--- config.mk ---
export PLATFORM = ihp-sg13g2
export DESIGN_NAME = uart_tx_queue
export DESIGN_NICKNAME = d
export VERILOG_FILES = /design/src/rtl/uart_tx_queue.sv
export SDC_FILE = /design/constraint.sdc
export NUM_CORES = 1
export LEC_CHECK = 0
export BUFFER_PORTS_ARGS = -buffer_cell sg13g2_buf_2
export CAP_MARGIN = 30
export CORE_ASPECT_RATIO = 1.1
export CORE_UTILIZATION = 55
export DETAILED_ROUTE_END_ITERATION = 6
export GPL_TIMING_DRIVEN = 0
export PLACE_DENSITY = 0.72
export SETUP_SLACK_MARGIN = 0.15
export SLEW_MARGIN = 0
export SYNTH_ARGS = -nofsm -noshare
export SYNTH_HDL_FRONTEND = slang
export SYNTH_SLANG_ARGS = --single-unit
--- constraint.sdc ---
create_clock -name clk -period 3.3 [get_ports clk]
set_clock_uncertainty 0.1 [all_clocks]
set_input_delay 0 -clock clk [delete_from_list [all_inputs] [get_ports clk]]
set_output_delay 0 -clock clk [all_outputs]
set_load 0.01 [all_outputs]
--- src/rtl/uart_tx_queue.sv ---
// ---------------------------------------------------------------------------
// uart_tx_queue
//
// UART transmitter with a transmit FIFO in front of it and a periodic
// auto-send source. Producers push words without looking at busy. The frame
// engine pops the FIFO head, or falls back to a pending periodic request, and
// serialises the word as:
//   start bit (0), DATA_W data bits LSB first, optional parity, STOP_BITS stop bits (1).
//
// Optional feature macro: UART_TX_PARITY_EN
//   When defined, a parity bit follows the data bits and the parameter
//   PARITY_ODD is added (0 = even parity, non-zero = odd parity).
//
// Parameters:
//   CLK_HZ      input clock frequency in Hz
//   BAUD        line rate; one bit lasts CLK_HZ / BAUD cycles
//   DATA_W      payload bits per frame (1..16)
//   FIFO_DEPTH  FIFO entries (power of two, >= 2)
//   STOP_BITS   stop bits per frame (1 or 2)
//   PERIOD_CYC  auto-send period in clock cycles (>= 2)
//
// Ports:
//   clk           system clock, rising edge
//   reset         asynchronous reset, active low
//   wr_en         push wr_data into the FIFO
//   wr_data       word to queue
//   periodic_en   enables the periodic auto-send of periodic_data
//   periodic_data word sent on every period tick
//   clr_ovf       clears the sticky overflow flag
//   full          FIFO holds FIFO_DEPTH words
//   empty         FIFO holds no words
//   level         FIFO occupancy
//   overflow      sticky: a write was dropped because the FIFO was full
//   tx            serial line, idle high
//   busy          high while a frame is on the line
// ---------------------------------------------------------------------------
module uart_tx_queue #(
    parameter int CLK_HZ     = 100_000_000,
    parameter int BAUD       = 115200,
    parameter int DATA_W     = 9,
    parameter int FIFO_DEPTH = 8,
    parameter int STOP_BITS  = 1,
    parameter int PERIOD_CYC = 50_000_000
`ifdef UART_TX_PARITY_EN
    ,
    parameter int PARITY_ODD = 0
`endif
) (
    input  logic                          clk,
    input  logic                          reset,
    input  logic                          wr_en,
    input  logic [DATA_W-1:0]             wr_data,
    input  logic                          periodic_en,
    input  logic [DATA_W-1:0]             periodic_data,
    input  logic                          clr_ovf,
    output logic                          full,
    output logic                          empty,
    output logic [$clog2(FIFO_DEPTH):0]   level,
    output logic                          overflow,
    output logic                          tx,
    output logic                          busy
);

    localparam int DIV    = CLK_HZ / BAUD;
    localparam int PTR_W  = $clog2(FIFO_DEPTH);
    localparam int LVL_W  = PTR_W + 1;
    localparam int BAUD_W = $clog2(DIV + 1);
    localparam int BIT_W  = $clog2(DATA_W + 1);
    localparam int PER_W  = $clog2(PERIOD_CYC + 1);

    localparam logic [BAUD_W-1:0] BAUD_LAST = BAUD_W'(DIV - 1);
    localparam logic [BIT_W-1:0]  DATA_LAST = BIT_W'(DATA_W - 1);
    localparam logic [BIT_W-1:0]  STOP_LAST = BIT_W'(STOP_BITS - 1);
    localparam logic [PER_W-1:0]  PER_LAST  = PER_W'(PERIOD_CYC - 1);
    localparam logic [LVL_W-1:0]  LVL_FULL  = LVL_W'(FIFO_DEPTH);

    localparam logic [2:0] ST_IDLE   = 3'd0;
    localparam logic [2:0] ST_START  = 3'd1;
    localparam logic [2:0] ST_DATA   = 3'd2;
`ifdef UART_TX_PARITY_EN
    localparam logic [2:0] ST_PARITY = 3'd3;
`endif
    localparam logic [2:0] ST_STOP   = 3'd4;

    logic [DATA_W-1:0] mem_q [FIFO_DEPTH];
    logic [DATA_W-1:0] mem_d [FIFO_DEPTH];
    logic [PTR_W-1:0]  wr_ptr_q, wr_ptr_d;
    logic [PTR_W-1:0]  rd_ptr_q, rd_ptr_d;
    logic [LVL_W-1:0]  level_q, level_d;
    logic              ovf_q, ovf_d;

    logic [PER_W-1:0]  per_cnt_q, per_cnt_d;
    logic              per_pend_q, per_pend_d;

    logic [2:0]        state_q, state_d;
    logic [BAUD_W-1:0] baud_q, baud_d;
    logic [BIT_W-1:0]  bit_q, bit_d;
    logic [DATA_W-1:0] shift_q, shift_d;
`ifdef UART_TX_PARITY_EN
    logic              par_q, par_d;
`endif

    logic              fifo_full;
    logic              fifo_empty;
    logic              push;
    logic              pop;
    logic              drop;
    logic              take_per;
    logic              bit_done;
    logic              try_start;
    logic [DATA_W-1:0] next_word;

    assign fifo_full  = (level_q == LVL_FULL);
    assign fifo_empty = (level_q == '0);

    // Frame engine. A new frame may begin either from IDLE or straight out of
    // the last stop-bit cycle, which is what keeps back-to-back frames gapless.
    // The word is captured into the shift register at that moment, so later
    // changes on wr_data/periodic_data never disturb a frame in flight.
    always_comb begin
        state_d   = state_q;
        baud_d    = baud_q;
        bit_d     = bit_q;
        shift_d   = shift_q;
        pop       = 1'b0;
        take_per  = 1'b0;
        try_start = 1'b0;
        next_word = mem_q[rd_ptr_q];
`ifdef UART_TX_PARITY_EN
        par_d     = par_q;
`endif
        bit_done  = (baud_q == BAUD_LAST);

        if (state_q != ST_IDLE) begin
            baud_d = bit_done ? '0 : baud_q + 1'b1;
        end

        case (state_q)
            ST_IDLE: begin
                try_start = 1'b1;
            end
            ST_START: begin
                if (bit_done) begin
                    state_d = ST_DATA;
                    bit_d   = '0;
                end
            end
            ST_DATA: begin
                if (bit_done) begin
                    shift_d = shift_q >> 1;
                    if (bit_q == DATA_LAST) begin
                        bit_d = '0;
`ifdef UART_TX_PARITY_EN
                        state_d = ST_PARITY;
`else
                        state_d = ST_STOP;
`endif
                    end else begin
                        bit_d = bit_q + 1'b1;
                    end
                end
            end
`ifdef UART_TX_PARITY_EN
            ST_PARITY: begin
                if (bit_done) begin
                    state_d = ST_STOP;
                    bit_d   = '0;
                end
            end
`endif
            ST_STOP: begin
                if (bit_done) begin
                    if (bit_q == STOP_LAST) begin
                        state_d   = ST_IDLE;
                        try_start = 1'b1;
                    end else begin
                        bit_d = bit_q + 1'b1;
                    end
                end
            end
            default: begin
                state_d = ST_IDLE;
            end
        endcase

        // The FIFO always wins over a periodic request; the request simply
        // stays pending until a frame slot is free with the FIFO empty.
        if (try_start) begin
            if (!fifo_empty) begin
                pop       = 1'b1;
                next_word = mem_q[rd_ptr_q];
                state_d   = ST_START;
                baud_d    = '0;
                shift_d   = next_word;
            end else if (per_pend_q) begin
                take_per  = 1'b1;
                next_word = periodic_data;
                state_d   = ST_START;
                baud_d    = '0;
                shift_d   = next_word;
            end
`ifdef UART_TX_PARITY_EN
            par_d = (^next_word) ^ (PARITY_ODD != 0);
`endif
        end
    end

    // FIFO bookkeeping. A write into a full FIFO is still accepted when the
    // frame engine pops in the same cycle; only a genuinely dropped write
    // raises overflow, and it beats a simultaneous clear.
    always_comb begin
        push     = wr_en && (!fifo_full || pop);
        drop     = wr_en && fifo_full && !pop;
        mem_d    = mem_q;
        wr_ptr_d = wr_ptr_q;
        rd_ptr_d = rd_ptr_q;
        level_d  = level_q;
        ovf_d    = ovf_q;

        if (push) begin
            mem_d[wr_ptr_q] = wr_data;
            wr_ptr_d        = wr_ptr_q + 1'b1;
        end
        if (pop) begin
            rd_ptr_d = rd_ptr_q + 1'b1;
        end
        case ({push, pop})
            2'b10:   level_d = level_q + 1'b1;
            2'b01:   level_d = level_q - 1'b1;
            default: level_d = level_q;
        endcase

        if (clr_ovf) begin
            ovf_d = 1'b0;
        end
        if (drop) begin
            ovf_d = 1'b1;
        end
    end

    // Periodic tick generator. Disabling it clears both the counter and any
    // pending request. A tick landing on an already pending request is simply
    // absorbed; a tick in the same cycle the request is served re-arms it.
    always_comb begin
        per_cnt_d  = '0;
        per_pend_d = 1'b0;
        if (periodic_en) begin
            per_pend_d = per_pend_q && !take_per;
            if (per_cnt_q == PER_LAST) begin
                per_cnt_d  = '0;
                per_pend_d = 1'b1;
            end else begin
                per_cnt_d = per_cnt_q + 1'b1;
            end
        end
    end

    // All state registers, cleared by the asynchronous reset.
    always_ff @(posedge clk or negedge reset) begin
        if (!reset) begin
            for (int i = 0; i < FIFO_DEPTH; i++) begin
                mem_q[i] <= '0;
            end
            wr_ptr_q   <= '0;
            rd_ptr_q   <= '0;
            level_q    <= '0;
            ovf_q      <= 1'b0;
            per_cnt_q  <= '0;
            per_pend_q <= 1'b0;
            state_q    <= ST_IDLE;
            baud_q     <= '0;
            bit_q      <= '0;
            shift_q    <= '0;
`ifdef UART_TX_PARITY_EN
            par_q      <= 1'b0;
`endif
        end else begin
            mem_q      <= mem_d;
            wr_ptr_q   <= wr_ptr_d;
            rd_ptr_q   <= rd_ptr_d;
            level_q    <= level_d;
            ovf_q      <= ovf_d;
            per_cnt_q  <= per_cnt_d;
            per_pend_q <= per_pend_d;
            state_q    <= state_d;
            baud_q     <= baud_d;
            bit_q      <= bit_d;
            shift_q    <= shift_d;
`ifdef UART_TX_PARITY_EN
            par_q      <= par_d;
`endif
        end
    end

    // The line is decoded straight from the state flops, so reset drives it
    // back to idle-high immediately rather than on the next edge.
    always_comb begin
        tx = 1'b1;
        case (state_q)
            ST_START:  tx = 1'b0;
            ST_DATA:   tx = shift_q[0];
`ifdef UART_TX_PARITY_EN
            ST_PARITY: tx = par_q;
`endif
            default:   tx = 1'b1;
        endcase
    end

    assign busy     = (state_q != ST_IDLE);
    assign full     = fifo_full;
    assign empty    = fifo_empty;
    assign level    = level_q;
    assign overflow = ovf_q;

endmodule

==> impl_metrics.toml, run 1 <==
[synth]
syn-num-nets = 633
yosysWarnings = 1
ys_ff_latch = 136
yosys.area.top_type = "dfrbpq_1"
syn_avg_cell_area_um2 = 20.61
syn-instance-count = 610
ys.flop_type = "dfrbpq_1"
yosysSeqAreaShare = 0.5300
synth_area_mm2 = 0.01257
synth_top_area_share = 0.5300
synth.area.top_cells = "dfrbpq_1 (53%), mux2_1 (13%), mux4_1 (5.5%), nor2_1 (2.2%), xnor2_1 (2.2%)"
synth_cell_types = 33

[floorplanning]
tap_cells = 0
die_x_um = 179.2
dieArea_mm2 = 0.03468
rows = 41
start_util = 0.5652
die_h_um = 193.6
ios = 32
core_mm2 = 0.02224

[final_layout]
layout.nets = 779
finalInstanceArea_mm2 = 0.01505
fill_cells = 991
diodes = 0
drive_gt1_frac = 0.1404
multi_input_area_mm2 = 0.005265
final_common_cell = "dfrbpq_1"
layout_common_cells = "dfrbpq_1 (136), mux2_1 (88), buf_1 (81)"
synthToLayoutAreaGrowth_pct = 19.74
seqCellArea_mm2 = 0.006662
fin_cells = 762

[power_and_ir_drop]
cellLeakagePower_nw = 574.5
peakVddDrop_mv = 5.597
p_per_area_mw_per_mm2 = 446.6
finalPower_mw = 6.723

[sta]
rsz0062_at_grt = "no"
timing.max_slew.rel_slack = 0.8251
drv_fanout = 1
setup_tns_ns = 0
slew_viol_final = 0
tightest_slew_ns = 0.4385
fmax_ghz = 0.4742
hold_violations = 0
setup_violations = 0
period_needed_ns = 2.109
period_share = 0.6391
setup_slack_ns = 1.191

[clocking]
clock_sinks = 136
ctsResizeCount = 0
clock_path_buffers = 3
htree_levels = 5
cts-root-buf = "buf_8"
path_clk_slew_ns = 0.02
insertion_delay_ns = 0.37
numCtsBuffers = 49
cts_tree = "done"

[detailed_routing]
ant_nets = 0
num_vias = 5153
first_pass_iters = 6
wl_mm = 22.84
detail_route.wl_per_cell_um = 29.97
vias_per_cell = 6.762
drc = 0
drt_iter0_drc = 361

[place]
place_inst = 682
placed_area_mm2 = 0.01313
dp_hpwl_mm = 16.30
dp_slack_ns = 1.265
gp_congestion = 0.4622
portBuffers = 20

[worst_setup_path]
end_kind = "register"
crit_type = "register to register"
arrival_ns = 2.25
crit_fanout = 8
startpoint_type = "register"
critical_path_required_ns = 3.45

[grt]
grt_pass1_vias = 5327
grt_pass1_wl_mm = 36.24
grt_start_max_net_pins = 17
overflow = 0
grtUsageTotal = 0.09191
antenna_found_initial = 0

[outcome]
outcome = "finished with violations"
violations = "max-fanout violations"

[job]
maxCapViolCount = 0

[hold_path]
min_path_type = "input pin to register"
[registers in the layout (all words and copies together), names as in the netlist]
name / cells
baud_q: 10
bit_q: 4
level: 4
mem_q: 72
overflow: 1
per_cnt_q: 26
per_pend_q: 1
rd_ptr_q: 3
shift_q: 9
state_q: 3
wr_ptr_q: 3
[per-layer routing]
| metal | global-route usage | routed length (um) | vias up |
|---|---|---|---|
| Metal1 | - | - | 2581 |
| Metal2 | 0.2435 | 12820 | 2431 |
| Metal3 | 0.1278 | 8772 | 141 |
| Metal4 | 0.009568 | 1246 | 0 |
| Metal5 | 0 | 0 | - |
[area by class of cell]
cell class	count	area share
buffer	61	0.03989
clock buffer	49	0.09992
clock inverter	8	0.002893
inverter	8	0.002893
multi-input combinational	405	0.3498
sequential	136	0.4426
timing repair buffer	95	0.06207
[what timing repair did]
action,in CTS,in global routing
setup buffers,0,0
endpoints found under the hold margin,95,0
hold buffers,23,0
[final timing paths]
| kind | to | depth (start not counted) | startpoint | slack, ns |
|---|---|---|---|---|
| min reg2reg | overflow$_DFFE_PN0P_ | 2 | overflow$_DFFE_PN0P_ | 0.19 |
| min | overflow$_DFFE_PN0P_ | 4 | clr_ovf | 0.09 |
| max | mem_q[36]$_DFFE_PN0P_ | 12 | state_q[0]$_DFF_PN0_ | 1.19 |
| max in group asynchronous | shift_q[8]$_DFF_PN0_ | 6 | reset | 2.13 |
| max reg2reg | mem_q[36]$_DFFE_PN0P_ | 12 | state_q[0]$_DFF_PN0_ | 1.19 |
| min in group asynchronous | mem_q[29]$_DFFE_PN0P_ | 4 | reset | 0.35 |
[synthesized netlist by cell type (all sizes together) (15+ instances only)]
| library cell | n |
|---|---|
| o21ai | 29 |
| mux2 | 88 |
| nand3 | 26 |
| a21oi | 15 |
| nor2 | 39 |
| and2 | 24 |
| buf | 61 |
| mux4 | 18 |
| dfrbpq | 136 |
| nand4 | 23 |
| xnor2 | 19 |
| nand2 | 37 |
[stage by stage]
stage	hold WS, ns	utilization
2_1_floorplan	-0.002992	-
3_5_place_dp	0.09555	0.5903
6_report	0.08878	0.6768
4_1_cts	0.08788	0.6768
5_1_grt	0.1022	0.6768
3_3_place_gp	0.09192	0.5734
[critical path, cell delays in order (launching register included)]
cell and delay (ns):
dfrbpq_1 0.16, buf_2 0.08, buf_1 0.14, or2_1 0.14, nor4_2 0.10, a21oi_1 0.10, buf_4 0.09, buf_1 0.16
nand2_2 0.12, nand4_1 0.17, buf_4 0.13, mux2_1 0.12, dlygate4sd3_1 0.38
[power breakdown]
group | internal (mW) | switching (mW)
Combinational | 0.853 | 0.580
Clock | 1.44 | 0.612
Sequential | 3.03 | 0.210
[cells by family after synthesis]
kind of cell,synth area share
XOR/XNOR,0.03695
AO/OA/AOI/OAI,0.05322
flip-flops,0.5300
buffers and inverters,0.05124
AND/OR/NAND/NOR,0.1471
multiplexers,0.1816
No activity file was read; power rests on OpenSTA's default activity.
==> inputs of run 2 (changes only) <==
--- a/config.mk
+++ b/config.mk
@@ -11,7 +11,7 @@
 export CORE_UTILIZATION = 55
 export DETAILED_ROUTE_END_ITERATION = 6
 export GPL_TIMING_DRIVEN = 0
-export PLACE_DENSITY = 0.72
+export PLACE_DENSITY = 0.75
 export SETUP_SLACK_MARGIN = 0.15
 export SLEW_MARGIN = 0
 export SYNTH_ARGS = -nofsm -noshare
==> constraint.sdc (replaced) <==
create_clock -name clk -period 1.71 [get_ports clk]
set_clock_uncertainty 0.1 [all_clocks]
set_input_delay 0 -clock clk [delete_from_list [all_inputs] [get_ports clk]]
set_output_delay 0 -clock clk [all_outputs]
set_load 0.01 [all_outputs]
==> impl_metrics.toml, run 2 (same netlist as run 1, synthesis figures left out) <==
[power_and_ir_drop]
cellLeakagePower_nw = 560.4
seqPwrFrac = 0.470
internal-power_mw = 10.51
power_switching_mw = 2.840
peakVddDrop_mv = 13.20
finalPower_mw = 13.35
swShare = 0.2127
combPwrFrac = 0.235
p_per_area_mw_per_mm2 = 841.6
power.share.clock = 0.295

[worst_setup_path]
critical_path.top_delay_family = "buffers and inverters"
critical_path_required_ns = 1.85
crit_type = "register to register"
r2r_slack_ns = 0.09
path_buf_inv = 6
crit_fanout = 7
end_kind = "register"
reg2reg_depth = 12
startpoint_type = "register"
cpMaxStageDelayCell = "dfrbpq_2"
cp_num_cells = 12
r2r-start = "baud_q[3]$_DFF_PN0_"
cp_cell_sequence = "buf_8 -> or2_1 -> nor4_2 -> a21oi_1 -> buf_4 -> buf_8 -> a21oi_2 -> buf_1 -> nand2_2 -> buf_8 -> buf_1 -> mux2_1"
cp_slowest_stage_delay_ns = 0.18
arrival_ns = 1.77
rr_endpoint = "mem_q[27]$_DFFE_PN0P_"
cp_common_cell = "buf_8"

[final_layout]
layout_common_cells = "dfrbpq_1 (130), mux2_1 (88), buf_1 (85)"
diodes = 0
synthToLayoutAreaGrowth_pct = 26.21
reg_top3 = "mem_q x72, per_cnt_q x26, baud_q x10"
largest_reg_flops = 72
final_common_cell = "dfrbpq_1"
layout.nets = 812
regMostFlops = "mem_q"
drive_gt1_frac = 0.1874

[hold_path]
min_from = "wr_en"
holdPathStages = 5
min_to = "mem_q[19]$_DFFE_PN0P_"
min_path_type = "input pin to register"

[clocking]
clock_path_buffers = 3
cts-root-buf = "buf_8"
numCtsBuffers = 49
htree_levels = 5
clock_sinks = 136
cts_tree = "done"
path_clk_slew_ns = 0.02
insertion_delay_ns = 0.36

[job]
maxCapViolCount = 0

[floorplanning]
rows = 41
core_mm2 = 0.02224
dieArea_mm2 = 0.03468
tap_cells = 0
die_x_um = 179.2
ios = 32
start_util = 0.5652
die_h_um = 193.6

[sta]
hold_violations = 0
drv_fanout = 1
setup_violations = 0
timing.max_slew.rel_slack = 0.8702
setup_slack_ns = 0.08589
period_share = 0.9498
slew_viol_final = 0
tightest_slew_ns = 0.3256
period_needed_ns = 1.624
rsz0062_at_grt = "yes"
fmax_ghz = 0.6157

[detailed_routing]
drc = 0
num_vias = 5369
wl_mm = 24.35
first_pass_iters = 4
ant_nets = 0
vias_per_cell = 6.753
detail_route.wl_per_cell_um = 30.63
drt_iter0_drc = 352

[grt]
antenna_found_initial = 0
grt_pass1_wl_mm = 37.70
grt_pass1_vias = 5473
grt_start_max_net_pins = 17
grtUsageTotal = 0.09542
overflow = 0

[place]
gp_congestion = 0.4651
dp_hpwl_mm = 15.99
portBuffers = 20
dp_slack_ns = -0.3081

[outcome]
outcome = "finished with violations"
violations = "max-fanout violations"
==> run 2: worst max path at each step <==
stage	from	endpoint	slack, ns
2_1_floorplan	per_cnt_q[0]$_DFF_PN0_	per_cnt_q[22]$_DFF_PN0_	0.28
3_3_place_gp	reset	per_cnt_q[11]$_DFF_PN0_	-0.24
3_5_place_dp	state_q[0]$_DFF_PN0_	mem_q[55]$_DFFE_PN0P_	-0.31
4_1_cts	state_q[0]$_DFF_PN0_	mem_q[13]$_DFFE_PN0P_	0.11
5_1_grt	baud_q[3]$_DFF_PN0_	mem_q[27]$_DFFE_PN0P_	0.02
6_report	baud_q[3]$_DFF_PN0_	mem_q[27]$_DFFE_PN0P_	0.09
==> run 2: cell type report <==
class | count | area, um^2
Clock inverter | 8 | 43.55
Timing Repair Buffer | 128 | 1597
Clock buffer | 49 | 1504
Sequential cell | 136 | 6673
Inverter | 8 | 43.55
Buffer | 61 | 700.4
Multi-Input combinational cell | 405 | 5305
Fill cell | 846 | 6376
==> run 2: power groups by stage <==
stage,sequential (mW),clock [mW],combinational [mW]
6_report,6.27,3.94,3.14
5_1_grt,6.36,4.12,3.35
4_1_cts,6.25,3.96,2.95
3_5_place_dp,6.27,0,2.69
3_3_place_gp,6.23,0,2.53
2_1_floorplan,6.14,0,2.10
==> run 2: tightest hold or removal path: cells and delay by family <==
| kind | cells | cell delay (ns) |
|---|---|---|
| muxes | 1 | 0.09 |
| buffers and inverters | 3 | 0.30 |
| and+or+nand+nor | 1 | 0.08 |
==> run 2: through the flow <==
stage	util	std cells	hold slack (ns)	instance area [um^2]	TNS, ns
final	0.7134	795	0.06978	15870	0
after floorplan	-	610	-0.002992	12570	0
after global routing	0.7134	795	0.05054	15870	0
after detailed placement	0.5903	682	0.1041	13130	-17.42
after global placement	0.5734	630	0.09862	12750	-26.40
after CTS	0.6970	776	0.02340	15500	0
==> run 2: repair_timing <==
| action | CTS | global route |
|---|---|---|
| cloned | 0 | 0 |
| hold buffers | 22 | 0 |
| setup buffers | 15 | 19 |
| hold endpoints to repair | 98 | 0 |
| pin swaps | 12 | 16 |
| gates resized for setup | 57 | 30 |
| endpoints found under the setup margin | 106 | 102 |
==> run 2: layer usage <==
layer | wire length [um] | track usage | vias to the layer above | part of all wire
Metal1 | - | - | 2649 | -
Metal4 | 2108 | 0.007887 | 2 | 0.087
Metal5 | 14 | 0 | - | 0.00057
Metal2 | 13080 | 0.2568 | 2530 | 0.54
Metal3 | 9142 | 0.1311 | 188 | 0.38
==> inputs of run 3 (changes only) <==
--- a/config.mk
+++ b/config.mk
@@ -8,6 +8,7 @@
 export BUFFER_PORTS_ARGS = -buffer_cell sg13g2_buf_2
 export CAP_MARGIN = 30
 export CORE_ASPECT_RATIO = 1.1
+export CORE_MARGIN = 17
 export CORE_UTILIZATION = 55
 export DETAILED_ROUTE_END_ITERATION = 6
 export GPL_TIMING_DRIVEN = 0
==> impl_metrics.toml, run 3 (same netlist as run 1, synthesis figures left out) <==
[sta]
timing.max_slew.rel_slack = 0.8741
setup_tns_ns = 0
rsz0062_at_grt = "yes"
tightest_slew_ns = 0.3156
hold_violations = 0
slew_viol_final = 0
period_needed_ns = 1.700
period_share = 0.9940
setup_violations = 0
whs_ns = 0.03523
fmax_ghz = 0.5883
drv_fanout = 1

[grt]
antenna_found_initial = 0
grt_pass1_wl_mm = 38.20
grt_start_max_net_pins = 17
overflow = 0
grt_pass1_vias = 5495
grtUsageTotal = 0.09820

[hold_path]
min_path_type = "input pin to register"

[floorplanning]
die_x_um = 178.2
tap_cells = 0
ios = 32
start_util = 0.5652
die_h_um = 192.6
core_mm2 = 0.02224
rows = 41
dieArea_mm2 = 0.03431

[place]
placed_area_mm2 = 0.01313
portBuffers = 20
dp_hpwl_mm = 16.46
gp_congestion = 0.4679

[final_layout]
multi_input_area_mm2 = 0.005342
seqCellArea_mm2 = 0.006673
layout.nets = 815
layout_common_cells = "dfrbpq_1 (130), mux2_1 (88), buf_1 (81)"
final_util = 0.7263
final_common_cell = "dfrbpq_1"
drive_gt1_frac = 0.2030
fill_cells = 847
synthToLayoutAreaGrowth_pct = 28.50
finalInstanceArea_mm2 = 0.01616
largest_reg_flops = 72
reg_top3 = "mem_q x72, per_cnt_q x26, baud_q x10"
diodes = 0
regMostFlops = "mem_q"

[detailed_routing]
drt_iter0_drc = 416
vias_per_cell = 6.817
num_vias = 5440
first_pass_iters = 4
drc = 0
route.metal4.wl_mm = 1.465
wl_metal3_mm = 9.115
ant_nets = 0
detail_route.wl_per_cell_um = 31.34
wl_mm = 25.01
wl_metal2_mm = 14.43

[clocking]
cts-root-buf = "buf_8"
cts_tree = "done"
clock_path_buffers = 3
numCtsBuffers = 49
htree_levels = 5
path_clk_slew_ns = 0.02
insertion_delay_ns = 0.37
clock_sinks = 136

[job]
maxCapViolCount = 0

[power_and_ir_drop]
finalPower_mw = 13.39
peakVddDrop_mv = 14.71
p_per_area_mw_per_mm2 = 828.8
cellLeakagePower_nw = 546.9

[worst_setup_path]
critical_path_required_ns = 1.85
crit_fanout = 8
arrival_ns = 1.84
startpoint_type = "register"
crit_type = "register to register"
end_kind = "register"

[outcome]
violations = "max-fanout violations"
outcome = "finished with violations"
-- run 3: changes by cell type in the layout (fill, tap and decap cells not counted), sizes merged --
cell,delta
buf,+2
dlygate4sd3,+1
-- run 3: routing by layer --
layer | track usage | share of wire
Metal5 | 0 | 0
Metal2 | 0.2737 | 0.58
Metal3 | 0.1276 | 0.36
Metal4 | 0.008927 | 0.059
-- run 3: metrics by stage --
stage               std cells  setup slack, ns
CTS                       782          0.09476
floorplan                 610           0.2833
detailed placement        682          -0.3523
global placement          630          -0.2548
global route              798         -0.07717
finish                    798          0.01031
-- run 3: worst max-delay path, stage by stage (launching register included) --
cell and delay [ns]:
dfrbpq_1 0.18, buf_8 0.08, or2_1 0.13, nor4_2 0.19, a21oi_2 0.12, buf_8 0.10
buf_16 0.07, nand2_2 0.05, nand4_1 0.19, buf_4 0.15, buf_16 0.09, mux2_1 0.13
-- run 3: path summary, 6_finish.rpt --
check / cells past startpoint / slack, ns / end / startpoint
setup / recovery: 11 / 0.01 / mem_q[62]$_DFFE_PN0P_ / baud_q[3]$_DFF_PN0_
max in group asynchronous: 7 / 0.33 / mem_q[44]$_DFFE_PN0P_ / reset
hold reg to reg: 1 / 0.18 / per_cnt_q[0]$_DFF_PN0_ / per_cnt_q[0]$_DFF_PN0_
setup reg to reg: 11 / 0.01 / mem_q[62]$_DFFE_PN0P_ / baud_q[3]$_DFF_PN0_
min in group asynchronous: 4 / 0.33 / mem_q[29]$_DFFE_PN0P_ / reset
hold / removal: 5 / 0.04 / mem_q[18]$_DFFE_PN0P_ / wr_en
-- run 3: repair_timing --
action	CTS	global route
endpoints found under the hold margin	99	0
hold buffers	23	0
cloned	0	0
setup buffers	20	16
gates resized for setup	65	51
endpoints found under the setup margin	108	111
pin swaps	16	29
-- run 3: power by group --
group          switching [mW]  internal, mW
Sequential              0.423          5.84
Combinational            1.24          1.92
Clock                    1.18          2.78
Total                    2.84          10.5
-- run 3: final cells by class --
class	instances	share of cell area
clock inverter	8	0.002695
inverter	8	0.002695
sequential	136	0.4131
timing repair buffer	131	0.1098
multi-input combinational	405	0.3306
buffer	61	0.04796
clock buffer	49	0.09310
